--- config.mk ---
export PLATFORM = ihp-sg13g2
export DESIGN_NAME = vend_sequencer
export DESIGN_NICKNAME = d
export VERILOG_FILES = /design/src/rtl/vend_sequencer.sv
export SDC_FILE = /design/constraint.sdc
export NUM_CORES = 1
export LEC_CHECK = 0
export BUFFER_PORTS_ARGS = -buffer_cell sg13g2_buf_2
export CORE_ASPECT_RATIO = 0.5
export CORE_UTILIZATION = 32
export DETAILED_ROUTE_END_ITERATION = 7
export GPL_TIMING_DRIVEN = 0
export PLACE_DENSITY = 0.45
export SYNTH_ARGS = -nofsm -noshare
export SYNTH_HDL_FRONTEND = slang
export SYNTH_SLANG_ARGS = --single-unit
--- constraint.sdc ---
create_clock -name CLK50M -period 1.4 [get_ports CLK50M]
set_input_delay 0.28 -clock CLK50M [delete_from_list [all_inputs] [get_ports CLK50M]]
set_output_delay 0.28 -clock CLK50M [all_outputs]
set_load 0.1 [all_outputs]
--- src/rtl/vend_sequencer.sv ---
// vend_sequencer
//   Drives the vending FSM's state registers from queued coin insertions,
//   replacing manual push-button clocking. Rising edges on the debounced coin
//   switches are buffered in a small FIFO; each coin becomes one transaction
//   that presents an encoded coin, pulses `step` once, lets the FSM settle and
//   then checks `item`. A dispense (or a requested refund) is displayed for
//   HOLD_CYCLES cycles, after which the FSM registers are cleared.
//
// Ports
//   CLK50M       in   board clock (50 MHz)
//   RSTb         in   asynchronous active-low reset
//   coin_req     in   [3:0] debounced coin switches, rising edge = one coin
//   cancel       in   debounced refund button, rising edge = refund request
//   item         in   FSM output: item dispensed in the current state
//   coin_code    out  [1:0] encoded coin for the FSM next-state logic
//   step         out  one-cycle advance strobe for the FSM state registers
//   fsm_rstb     out  active-low clear for the FSM state registers
//   busy         out  controller not idle
//   hold_active  out  dispense display hold in progress
//   refund       out  refund display hold in progress
//   coin_drop    out  sticky: a coin edge was lost
//   fifo_cnt     out  coin FIFO occupancy
module vend_sequencer #(
  parameter int HOLD_CYCLES = 50000000,
  parameter int FIFO_DEPTH  = 4
) (
  input  logic                          CLK50M,
  input  logic                          RSTb,
  input  logic [3:0]                    coin_req,
  input  logic                          cancel,
  input  logic                          item,
  output logic [1:0]                    coin_code,
  output logic                          step,
  output logic                          fsm_rstb,
  output logic                          busy,
  output logic                          hold_active,
  output logic                          refund,
  output logic                          coin_drop,
  output logic [$clog2(FIFO_DEPTH):0]   fifo_cnt
);

  localparam int AW = $clog2(FIFO_DEPTH);
  localparam int CW = $clog2(HOLD_CYCLES + 1);
  localparam logic [AW:0] CNT_FULL = (AW + 1)'(FIFO_DEPTH);
  localparam logic [AW:0] CNT_ONE  = (AW + 1)'(1);
  localparam logic [CW-1:0] HOLD_LOAD = CW'(HOLD_CYCLES);
  localparam logic [CW-1:0] HOLD_ONE  = CW'(1);

  typedef enum logic [2:0] {
    S_IDLE,
    S_SETUP,
    S_STEP,
    S_SETTLE,
    S_CHECK,
    S_HOLD,
    S_REFUND,
    S_CLEAR
  } state_t;

  // Highest-numbered coin wins when several edges coincide.
  function automatic logic [1:0] coin_encode(input logic [3:0] e);
    logic [1:0] c;
    if (e[3])      c = 2'd3;
    else if (e[2]) c = 2'd2;
    else if (e[1]) c = 2'd1;
    else           c = 2'd0;
    return c;
  endfunction

  function automatic logic multi_hot(input logic [3:0] e);
    return (e & (e - 4'd1)) != 4'd0;
  endfunction

  state_t            state, state_nxt;
  logic [3:0]        coin_prev_p0;
  logic              cancel_prev_p0;
  logic              cancel_pend;
  logic              fsm_arm;
  logic              refund_clr;
  logic [CW-1:0]     hold_cnt;
  logic [AW-1:0]     wr_ptr, rd_ptr;
  logic [1:0]        fifo_mem [FIFO_DEPTH];

  logic [3:0]        coin_edge;
  logic              discard;
  logic              push_req;
  logic [1:0]        push_code;
  logic              fifo_full;
  logic              pop;
  logic              bypass;
  logic              push_ok;
  logic              do_wr, do_rd;
  logic              flush;
  logic              cnt_load;
  logic              cancel_clr;

  // ---- stage p0: edge detect against previous switch sample ----
  assign coin_edge = coin_req & ~coin_prev_p0;
  // Coins offered during a refund (and the clear that follows it) are ignored
  // silently: the customer is getting everything back anyway.
  assign discard   = (state == S_REFUND) || ((state == S_CLEAR) && refund_clr);
  assign push_req  = (|coin_edge) && !discard;
  assign push_code = coin_encode(coin_edge);
  assign fifo_full = (fifo_cnt == CNT_FULL);
  // An empty FIFO hands the incoming coin straight to coin_code so an idle
  // controller enters SETUP on the very next cycle.
  assign bypass    = pop && (fifo_cnt == '0);
  assign push_ok   = push_req && (!fifo_full || pop);
  assign do_wr     = push_ok && !bypass;
  assign do_rd     = pop && !bypass;
  assign flush     = (state == S_CLEAR) && refund_clr;

  always_ff @(posedge CLK50M or negedge RSTb) begin
    if (!RSTb) begin
      coin_prev_p0   <= 4'b1111;
      cancel_prev_p0 <= 1'b1;
    end else begin
      coin_prev_p0   <= coin_req;
      cancel_prev_p0 <= cancel;
    end
  end

  // ---- FSM state register ----
  always_ff @(posedge CLK50M or negedge RSTb) begin
    if (!RSTb) state <= S_IDLE;
    else       state <= state_nxt;
  end

  // ---- FSM next state and outputs ----
  always_comb begin
    state_nxt   = state;
    pop         = 1'b0;
    cnt_load    = 1'b0;
    cancel_clr  = 1'b0;
    step        = 1'b0;
    busy        = 1'b1;
    hold_active = 1'b0;
    refund      = 1'b0;
    fsm_rstb    = fsm_arm;
    case (state)
      S_IDLE: begin
        busy = 1'b0;
        if (cancel_pend) begin
          state_nxt  = S_REFUND;
          cnt_load   = 1'b1;
          cancel_clr = 1'b1;
        end else if ((fifo_cnt != '0) || push_req) begin
          state_nxt = S_SETUP;
          pop       = 1'b1;
        end
      end
      S_SETUP:  state_nxt = S_STEP;
      S_STEP: begin
        step      = 1'b1;
        state_nxt = S_SETTLE;
      end
      S_SETTLE: state_nxt = S_CHECK;
      S_CHECK: begin
        if (item) begin
          state_nxt = S_HOLD;
          cnt_load  = 1'b1;
        end else begin
          state_nxt = S_IDLE;
        end
      end
      S_HOLD: begin
        hold_active = 1'b1;
        if (hold_cnt == HOLD_ONE) state_nxt = S_CLEAR;
      end
      S_REFUND: begin
        refund = 1'b1;
        if (hold_cnt == HOLD_ONE) state_nxt = S_CLEAR;
      end
      S_CLEAR: begin
        fsm_rstb  = 1'b0;
        state_nxt = S_IDLE;
      end
      default: state_nxt = S_IDLE;
    endcase
  end

  // ---- control registers ----
  always_ff @(posedge CLK50M or negedge RSTb) begin
    if (!RSTb) begin
      fsm_arm     <= 1'b0;
      refund_clr  <= 1'b0;
      cancel_pend <= 1'b0;
      coin_drop   <= 1'b0;
      hold_cnt    <= '0;
      coin_code   <= 2'd0;
    end else begin
      fsm_arm    <= 1'b1;
      // REFUND only ever exits to CLEAR, so this marks a post-refund CLEAR.
      refund_clr <= (state == S_REFUND);
      // Clearing on REFUND entry wins over a coincident edge.
      if (cancel_clr)
        cancel_pend <= 1'b0;
      else if (cancel && !cancel_prev_p0)
        cancel_pend <= 1'b1;
      if ((push_req && multi_hot(coin_edge)) || (push_req && fifo_full && !pop))
        coin_drop <= 1'b1;
      if (cnt_load)
        hold_cnt <= HOLD_LOAD;
      else if ((state == S_HOLD) || (state == S_REFUND))
        hold_cnt <= hold_cnt - HOLD_ONE;
      if (pop)
        coin_code <= bypass ? push_code : fifo_mem[rd_ptr];
    end
  end

  // ---- coin FIFO ----
  always_ff @(posedge CLK50M or negedge RSTb) begin
    if (!RSTb) begin
      wr_ptr   <= '0;
      rd_ptr   <= '0;
      fifo_cnt <= '0;
    end else if (flush) begin
      wr_ptr   <= '0;
      rd_ptr   <= '0;
      fifo_cnt <= '0;
    end else begin
      if (do_wr) wr_ptr <= wr_ptr + AW'(1);
      if (do_rd) rd_ptr <= rd_ptr + AW'(1);
      if (do_wr && !do_rd)
        fifo_cnt <= fifo_cnt + CNT_ONE;
      else if (!do_wr && do_rd)
        fifo_cnt <= fifo_cnt - CNT_ONE;
    end
  end

  always_ff @(posedge CLK50M) begin
    if (do_wr) fifo_mem[wr_ptr] <= push_code;
  end

endmodule

==> flow_summary.ini, run 1 <==
[outcome]
status = completed

[synth]
syn_inst = 303
yosysWarnings = 1
synth_area_leaders = dfrbpq_1 (51%), mux2_1 (4.5%), o21ai_1 (4.1%)
ys_seq_area_share_pct = 51.3
synth.top_cell.area_share_pct = 51.3
synth-seq-cells = 55
post-synth-top-area-cell = dfrbpq_1
synth_cell_types = 34
syn_area_sq_um = 5260
syn_avg_cell_area_sq_um = 17.3

[clock_network]
cts_sinks = 55
clk_path_buf_depth = 2
numCtsBuffers = 9
cts_max_level = 3
ctsRootBufferMaster = buf_8
holdBufCountCts = 0
cts_tree = built
insertion_delay_ns = 0.18
path_clk_slew_ns = 0.03

[die]
ios = 19
core_area_sq_um = 15700
die_w_microns = 216
std_cell_rows = 23
dieArea_sq_um = 27200
initial_core_util_pct = 33.4
taps = 0
fp.dieH_microns = 126

[setup_path]
worstSetupStartpointType = flip-flop
r2r_start = hold_cnt[10]$_DFFE_PN0P_
crit_chain = nor4_2 > nand3_1 > buf_2 > buf_4 > or4_1 > a21o_1 > a221oi_1
reg2regPathDepth = 7
reg2reg_to = state[1]$_DFFE_PN0P_
cp_slowest_cell = or4_1
r2r_slack_ns = 0.1
worstPathArrival_ns = 1.35
worstPathRequired_ns = 1.45
cp_slowest_stage_delay_ns = 0.25
crit_family = simple AND/OR/NAND/NOR gates
crit_buf_inv = 2
cp-end-kind = flip-flop
criticalPathCategory = flip-flop to flip-flop
path_max_fanout = 8

[pwr]
ir_worst_vdd_mv = 18.1
power_switching_mw = 1.98
switching_share_pct = 32.2
pwr-share-clk_pct = 15.0
combPwrFrac_pct = 35.8
p_leak_nw = 627
power_frac_seq_pct = 49.2
internal_power_mw = 4.18
power.density_nw_per_um2 = 999

[placement]
globalplace.congestion = 0.436
post-dp-hpwl_microns = 6930
postPlaceCellArea_sq_um = 5620
pre_cts_ws_ns = -0.230
portBuffers = 18

[global_routing]
top_usage_layer = Metal2
use_metal3_pct = 7.55
grt_antenna_before_repair = 0
grt_max_degree = 9
grt_remaining_overflow = 0
grt_pass1_vias = 2411
use_metal2_pct = 11.9
grt.metal4_usage_pct = 0.184
grtUsageTotal_pct = 4.77
grt_pass1_wl_microns = 14900

[timing]
hold_viol_final = 0
max-slew-margin-rel_pct = 89.4
max_freq_mhz = 768
fin_worst_skew_ns = 0.00344
drv_fanout = 0
rsz0062_at_grt = false
worst_slack_ns = 0.0981
drv_slew = 0
fin_crit_sh_pct = 93.0
fin_crit_ns = 1.30
holdWs_ns = 0.209
setup_viol = 0
tightest_slew_ns = 0.266

[drt]
drt_iter0_drc = 100
drc = 0
ant_nets = 0
wl_microns = 9390
first_pass_iters = 4
routed_via_density = 6.09
wire_per_inst_microns = 24.4
vias = 2346

[final_layout]
fin_area_sq_um = 6160
layout-drive-gt1-share_pct = 17.7
nets = 388
antenna_cells = 0
layout_commonest_cell = dfrbpq_1
final_cell_mix = dfrbpq_1 (45), buf_1 (44), buf_2 (28)
areaGrowthSynthToFinish_pct = 17.3

[min_path]
holdPathEnd = cancel_prev_p0$_DFF_PN1_
hold_class = input port to flip-flop
min_from = cancel
hold_depth = 2

[job]
drv_cap = 0
==> what timing repair did <==
| item | 4_1_cts | 5_1_grt |
|---|---|---|
| pin swaps | 5 | 11 |
| setup buffers | 6 | 15 |
| gates cloned | 0 | 0 |
| endpoints found under the setup margin | 19 | 29 |
| gates resized for setup | 11 | 18 |
==> power groups by stage <==
stage	clock [mW]	sequential, mW	combinational [mW]
global route	1.01	3.08	2.42
global placement	0	3.02	1.97
finish	0.924	3.03	2.21
detailed placement	0	3.02	2.04
floorplan	0	3.16	1.38
CTS	0.957	3.01	2.13
==> registers in the layout, summed over array words and instances, names as in the netlist, 2 cells and up <==
signal	cells
coin_code	2
coin_prev_p0	4
fifo_cnt	3
fifo_mem	8
hold_cnt	26
rd_ptr	2
state	3
wr_ptr	2
==> cells in the mapped netlist <==
library cell,count
and3_1,6
buf_2,5
nor2_1,28
nand4_1,5
nand2_1,21
o21ai_1,24
a21o_1,3
or3_1,3
xnor2_1,9
nor3_2,1
dfrbpq_1,55
nand3b_1,2
a21oi_1,13
mux4_1,2
tiehi,1
and2_1,15
nor2b_1,3
or3_2,1
or4_2,1
nand2b_1,5
inv_1,14
nand3_1,11
mux2_1,13
nor4_2,3
and4_1,1
buf_1,9
nor3_1,7
or4_1,5
a221oi_1,4
or2_1,5
xor2_1,6
a22oi_1,8
nor4_1,13
nor2_2,1
==> per-stage QoR <==
| step | std cells | power [mW] | TNS [ns] | utilization [%] |
|---|---|---|---|---|
| 2_1_floorplan | 311 | 4.54 | 0 | - |
| 3_3_place_gp | 329 | 4.99 | -0.759 | 34.9 |
| 3_5_place_dp | 348 | 5.06 | -1.69 | 35.7 |
| 4_1_cts | 370 | 6.10 | -0.00503 | 38.0 |
| 5_1_grt | 385 | 6.51 | 0 | 39.2 |
| 6_report | 385 | 6.16 | 0 | 39.2 |
==> worst max-delay path by stage <==
stage / startpoint / to / depth (start not counted)
floorplan: fifo_cnt[1]$_DFFE_PN0P_ / fifo_mem[0][0]$_DFFE_PP_ / 6
global placement: coin_req[3] / fifo_cnt[0]$_DFFE_PN0P_ / 7
detailed placement: coin_req[3] / fifo_cnt[0]$_DFFE_PN0P_ / 8
CTS: state[2]$_DFFE_PN0P_ / fsm_rstb / 5
global route: state[2]$_DFFE_PN0P_ / fsm_rstb / 5
finish: hold_cnt[10]$_DFFE_PN0P_ / state[1]$_DFFE_PN0P_ / 7
==> kinds of logic after synthesis <==
logic type             count (synthesis)  share of synthesized area (%)
AO/OA/AOI/OAI                         52                           9.87
XOR/XNOR                              15                           4.14
buffers and inverters                 28                           3.56
flip-flops                            55                           51.3
multiplexers                          15                           5.94
other                                  1                          0.138
AND/OR/NAND/NOR                      137                           25.1
==> routing by layer <==
layer,share of wire [%],wire (microns)
Metal3,42,3910
Metal2,57,5330
Metal5,0,0
Metal4,1.5,144
==> cell type report <==
type | instances | area (sq um)
clock inverter | 1 | 5.44
inverter | 14 | 76.2
buffer | 14 | 111
multi-input combinational | 219 | 2420
sequential | 55 | 2710
fill | 989 | 9570
clock buffer | 15 | 256
tie | 9 | 65.3
timing repair buffer | 58 | 515
(Power assumes the default switching activity.)
==> run 2, diff against run 1 <==
--- a/config.mk
+++ b/config.mk
@@ -5,12 +5,14 @@
 export SDC_FILE = /design/constraint.sdc
 export NUM_CORES = 1
 export LEC_CHECK = 0
+export ABC_AREA = 1
 export BUFFER_PORTS_ARGS = -buffer_cell sg13g2_buf_2
 export CORE_ASPECT_RATIO = 0.5
 export CORE_UTILIZATION = 32
 export DETAILED_ROUTE_END_ITERATION = 7
 export GPL_TIMING_DRIVEN = 0
 export PLACE_DENSITY = 0.45
+export SETUP_SLACK_MARGIN = 0.1
 export SYNTH_ARGS = -nofsm -noshare
 export SYNTH_HDL_FRONTEND = slang
 export SYNTH_SLANG_ARGS = --single-unit
==> run 2 against run 1 <==
  * Non-clock buffer count decreased by 7
  * Global-route usage decreased by 0.11 points
  * Sequential share of layout area increased by 1.6 points
  * Hold slack improved by 0.0070 ns
  * Sequential power decreased by 33%
  * Critical path depth increased by 2
  * Count of clock-buffer cells in the layout decreased by 1
  * Largest cell class unchanged
==> flow_summary.ini, run 2 <==
[pwr]
power.density_nw_per_um2 = 504
combPwrFrac_pct = 1.8
switching_share_pct = 14.5
internal_power_mw = 2.56
ir_worst_vdd_mv = 11.5
pwr-share-clk_pct = 30.4
power_frac_seq_pct = 67.8
p_leak_nw = 612
power_switching_uw = 435

[synth]
syn_inst = 335
yosys-top-cells-count = nand2_1 (56), dfrbpq_1 (55), inv_1 (48)
post-synth-top-area-cell = dfrbpq_1
synth_area_leaders = dfrbpq_1 (54%), nand2_1 (8.1%), nand3_1 (5.8%)
synth_ff_type = dfrbpq_1
synth_cell_types = 28
syn_area_sq_um = 5030
yosysWarnings = 1
synth-seq-cells = 55
ys_seq_area_share_pct = 53.6
syn_avg_cell_area_sq_um = 15.0
synth.top_cell.area_share_pct = 53.6
yosysMostFrequentCell = nand2_1

[timing]
setup_viol = 0
rsz0062_at_grt = true
max_freq_mhz = 824
tightest_slew_ns = 0.259
drv_slew = 0
max-slew-margin-rel_pct = 89.7
fin_crit_ns = 1.21
drv_fanout = 0
hold_viol_final = 0
fin_worst_skew_ns = 0.00315
fin_crit_sh_pct = 86.7

[min_path]
holdPathEnd = coin_prev_p0[1]$_DFF_PN1_
hold_depth = 2
hold_class = input port to flip-flop
min_from = coin_req[1]

[setup_path]
cp-end-kind = flip-flop
reg2reg_to = hold_cnt[21]$_DFFE_PN0P_
worstPathRequired_ns = 1.45
worstPathArrival_ns = 1.26
startpoint = hold_cnt[1]$_DFFE_PN0P_
reg2regPathDepth = 9
criticalPathCategory = flip-flop to flip-flop
r2r_slack_ns = 0.19
worstSetupStartpointType = flip-flop
r2r_start = hold_cnt[1]$_DFFE_PN0P_
path_max_fanout = 4

[final_layout]
largest_register_ffs = 26
largest_register = hold_cnt
top_regs = hold_cnt (26), fifo_mem (8), coin_prev_p0 (4)
areaGrowthSynthToFinish_pct = 18.0
stdcell_count = 420
fin_area_sq_um = 5930
final_util_pct = 38.6
n_fill_cell = 994
layout-drive-gt1-share_pct = 18.3
final_cell_mix = nand2_1 (50), buf_1 (48), inv_1 (47), dfrbpq_1 (47), nand3_1 (32)
nets = 424
layout_commonest_cell = nand2_1
antenna_cells = 0

[clock_network]
holdBufCountCts = 0
cts_tree = built
path_clk_slew_ns = 0.03
cts_max_level = 3
cts_sinks = 55
insertion_delay_ns = 0.18
ctsRootBufferMaster = buf_8
numCtsBuffers = 9
clk_path_buf_depth = 2

[placement]
globalplace.congestion = 0.436
portBuffers = 18
postPlaceCellArea_sq_um = 5380
post-dp-hpwl_microns = 6570
dp.cells = 373

[drt]
routed_via_density = 5.65
first_pass_iters = 4
ant_nets = 0
wl_microns = 8910
drt_iter0_drc = 106
drc = 0
vias = 2371
wire_per_inst_microns = 21.2

[die]
taps = 0
dieArea_sq_um = 26300
core_area_sq_um = 15400
initial_core_util_pct = 32.8
fp.dieH_microns = 124
die_w_microns = 212
std_cell_rows = 23
ios = 19

[global_routing]
grtUsageTotal_pct = 4.66
grt_remaining_overflow = 0
grt_antenna_before_repair = 0
grt_pass1_vias = 2417
grt_pass1_wl_microns = 14200
grt_max_degree = 9

[outcome]
status = completed

[job]
drv_cap = 0
[run 2: how the worst max path moves through the flow]
stage	slack, ns	endpoint	cells after the start
after floorplan	-0.007	fifo_cnt[2]$_DFFE_PN0P_	8
after global placement	-0.06	fifo_mem[3][0]$_DFFE_PP_	9
after detailed placement	-0.1	fifo_mem[3][0]$_DFFE_PP_	9
after CTS	0.07	fifo_cnt[2]$_DFFE_PN0P_	9
after global routing	0.05	hold_cnt[22]$_DFFE_PN0P_	9
final	0.19	hold_cnt[21]$_DFFE_PN0P_	9
[run 2: critical path: stages, from the launching register on]
cell      delay, ns
dfrbpq_2       0.19
nor2_2         0.08
nand3_1        0.15
nor2_2         0.13
nand3_1        0.10
buf_4          0.11
nor2_2         0.08
nand3b_1       0.12
nand2_1        0.06
nand3_1        0.07
[run 2: logic make-up (layout without fill, tap and decap cells)]
group | after synthesis | count (layout) | synth area share (%)
AO/OA/AOI/OAI | 53 | 53 | 9.63
XOR/XNOR | 4 | 4 | 1.15
buffers and inverters | 55 | 132 | 6.31
flip-flops | 55 | 55 | 53.6
multiplexers | 2 | 2 | 0.722
other | 1 | 9 | 0.144
AND/OR/NAND/NOR | 165 | 165 | 28.5
[run 2: layout make-up]
| class | instances | area [sq um] | share of cell area (%) |
|---|---|---|---|
| buffer | 3 | 23.6 | 0.398 |
| clock inverter | 1 | 5.44 | 0.0917 |
| sequential | 55 | 2710 | 45.7 |
| multi-input combinational | 224 | 2080 | 35.0 |
| inverter | 52 | 305 | 5.14 |
| tie | 9 | 65.3 | 1.10 |
| clock buffer | 14 | 249 | 4.19 |
| timing repair buffer | 62 | 499 | 8.41 |
[run 2: per-layer routing]
layer	vias up	routed length [microns]	GRT usage (%)
Metal5	-	0	0
Metal4	0	31	0
Metal3	11	3860	7.86
Metal2	1072	5010	11.1
Metal1	1288	-	-
[run 2: power groups by stage]
stage          Clock, mW  Sequential, mW  Combinational (mW)
2_1_floorplan          0            2.05              0.0201
3_3_place_gp           0            2.05              0.0502
3_5_place_dp           0            2.05              0.0565
4_1_cts            0.944            2.03              0.0573
5_1_grt            0.998            2.03              0.0633
6_report           0.909            2.03              0.0552
[run 2: metrics by stage]
stage | power, mW | worst slack [ns] | setup TNS (ns) | hold slack (ns)
6_report | 2.99 | 0.186 | 0 | 0.216
5_1_grt | 3.09 | 0.0478 | 0 | 0.197
4_1_cts | 3.03 | 0.0737 | 0 | 0.204
3_5_place_dp | 2.10 | -0.0981 | -0.405 | 0.276
3_3_place_gp | 2.10 | -0.0550 | -0.208 | 0.273
2_1_floorplan | 2.07 | -0.00698 | -0.00698 | 0.265
[run 2: what timing repair did]
item / CTS / global route
resized for setup: 4 / 10
setup buffers: 6 / 26
endpoints found under the hold margin: 0 / 0
pin swaps: 4 / 15
endpoints found under the setup margin: 20 / 39
==> run 3, diff against run 2 <==
--- a/config.mk
+++ b/config.mk
@@ -11,7 +11,9 @@
 export CORE_UTILIZATION = 32
 export DETAILED_ROUTE_END_ITERATION = 7
 export GPL_TIMING_DRIVEN = 0
+export MAX_ROUTING_LAYER = Metal4
 export PLACE_DENSITY = 0.45
+export RECOVER_POWER = 25
 export SETUP_SLACK_MARGIN = 0.1
 export SYNTH_ARGS = -nofsm -noshare
 export SYNTH_HDL_FRONTEND = slang
==> run 3 against run 2 <==
  * Die area unchanged
  * Routed wire length fell by 0.12%
  * Hold slack better by 0.0074 ns
  * Global-route usage up 1.8 points
  * Critical path type is now flip-flop to output pin
  * Highest routed layer unchanged
==> flow_summary.ini, run 3 (same netlist as run 2, synthesis figures left out) <==
[global_routing]
grt_remaining_overflow = 0
grt_pass1_vias = 2428
grt_antenna_before_repair = 0
grtUsageTotal_pct = 6.47
grt_max_degree = 9
grt_pass1_wl_microns = 14200

[timing]
max-slew-margin-rel_pct = 90.0
fin_crit_ns = 1.31
hold_viol_final = 0
rsz0062_at_grt = true
max_freq_mhz = 766
drv_fanout = 0
setup_viol = 0
fin_crit_sh_pct = 93.3
fin_worst_skew_ns = 0.00327
tightest_slew_ns = 0.251
drv_slew = 0
worst_slack_ns = 0.0945

[drt]
drt_iter0_drc = 112
metal3_length_microns = 3810
vias = 2359
first_pass_iters = 4
wl_metal2_microns = 5030
routed_via_density = 5.62
dr_wl_metal4_microns = 55
wl_microns = 8890
wire_per_inst_microns = 21.2
ant_nets = 0
drc = 0
top_layer_used = Metal4

[pwr]
ir_worst_vdd_mv = 11.5
power_mw = 2.99
power.density_nw_per_um2 = 505
p_leak_nw = 612

[setup_path]
worstPathRequired_ns = 1.12
cp-end-kind = output pin
worstPathArrival_ns = 1.03
path_max_fanout = 4
criticalPathCategory = flip-flop to output pin
worstSetupStartpointType = flip-flop

[job]
drv_cap = 0

[clock_network]
insertion_delay_ns = 0.18
clk_path_buf_depth = 2
cts_max_level = 3
numCtsBuffers = 9
cts_tree = built
ctsRootBufferMaster = buf_8
holdBufCountCts = 0
path_clk_slew_ns = 0.03
cts_sinks = 55

[placement]
dp.cells = 373
pre_cts_ws_ns = -0.0981
portBuffers = 18
post-dp-hpwl_microns = 6570
globalplace.congestion = 0.533

[die]
fp.dieH_microns = 124
initial_core_util_pct = 32.8
std_cell_rows = 23
taps = 0
die_w_microns = 212
dieArea_sq_um = 26300
ios = 19
core_area_sq_um = 15400

[final_layout]
antenna_cells = 0
areaGrowthSynthToFinish_pct = 17.6
top_regs = hold_cnt (26), fifo_mem (8), coin_prev_p0 (4)
nets = 424
final_cell_mix = buf_1 (54), nand2_1 (50), inv_1 (47), dfrbpq_1 (47), nand3_1 (32)
n_fill_cell = 996
multiInputGateArea_sq_um = 2070
stdcell_count = 420
regArea_sq_um = 2710
layout-drive-gt1-share_pct = 16.7
largest_register_ffs = 26
largest_register = hold_cnt
layout_commonest_cell = buf_1

[outcome]
status = completed

[min_path]
hold_class = input port to flip-flop
## run 3: changes by cell type in the layout (fill, tap and decap cells not counted)
cell / before / now
nor3_2: 6 / 5
buf_2: 20 / 14
buf_1: 48 / 54
nor3_1: 8 / 9
## run 3: critical path, cell delays in order, from the launching register on
cell and delay [ns]:
dfrbpq_2 0.21, inv_4 0.04, buf_1 0.08, nor3_1 0.23, buf_2 0.29
## run 3: final timing paths
check | cells past startpoint | slack, ns | endpoint | start
setup / recovery | 4 | 0.09 | refund | state[1]$_DFFE_PN0P_
hold / removal | 2 | 0.22 | coin_prev_p0[1]$_DFF_PN1_ | coin_req[1]
setup reg to reg | 10 | 0.17 | fifo_cnt[2]$_DFFE_PN0P_ | state[1]$_DFFE_PN0P_
hold reg to reg | 1 | 0.28 | coin_drop$_DFFE_PN0P_ | coin_drop$_DFFE_PN0P_
max in group asynchronous | 3 | 0.56 | coin_code[1]$_DFFE_PN0P_ | RSTb
min in group asynchronous | 2 | 0.53 | coin_prev_p0[2]$_DFF_PN1_ | RSTb
## run 3: repair_timing
item / in CTS / in global routing
endpoints found under the setup margin: 20 / 39
resized for setup: 4 / 10
setup buffers: 6 / 26
pin swaps: 4 / 15
## run 3: area by class of cell
cell class | instances | share of cell area (%)
sequential | 55 | 45.8
multi-input combinational | 224 | 35.0
timing repair buffer | 62 | 8.25
inverter | 52 | 5.15
clock buffer | 14 | 4.20
tie | 9 | 1.10
buffer | 3 | 0.399
clock inverter | 1 | 0.0920
## run 3: metal layers
metal,GRT usage [%],up-vias
Metal4,0,0
Metal2,11.1,1055
Metal3,7.86,16
Metal5,-,-
Metal1,-,1288
## run 3: report_power, final
part           total, mW  switching, mW  internal (mW)
Sequential          2.03        0.00154           2.03
Clock              0.906          0.389          0.516
Combinational     0.0535         0.0410         0.0125
## run 3: per-stage QoR
| step | TNS, ns | utilization [%] | hold slack [ns] | area [sq um] |
|---|---|---|---|---|
| after floorplan | -0.00698 | - | 0.265 | 5130 |
| after global placement | -0.208 | 34.5 | 0.273 | 5300 |
| after detailed placement | -0.405 | 35.1 | 0.276 | 5380 |
| after CTS | 0 | 37.2 | 0.204 | 5710 |
| after global routing | 0 | 38.5 | 0.206 | 5910 |
| final | 0 | 38.5 | 0.223 | 5910 |
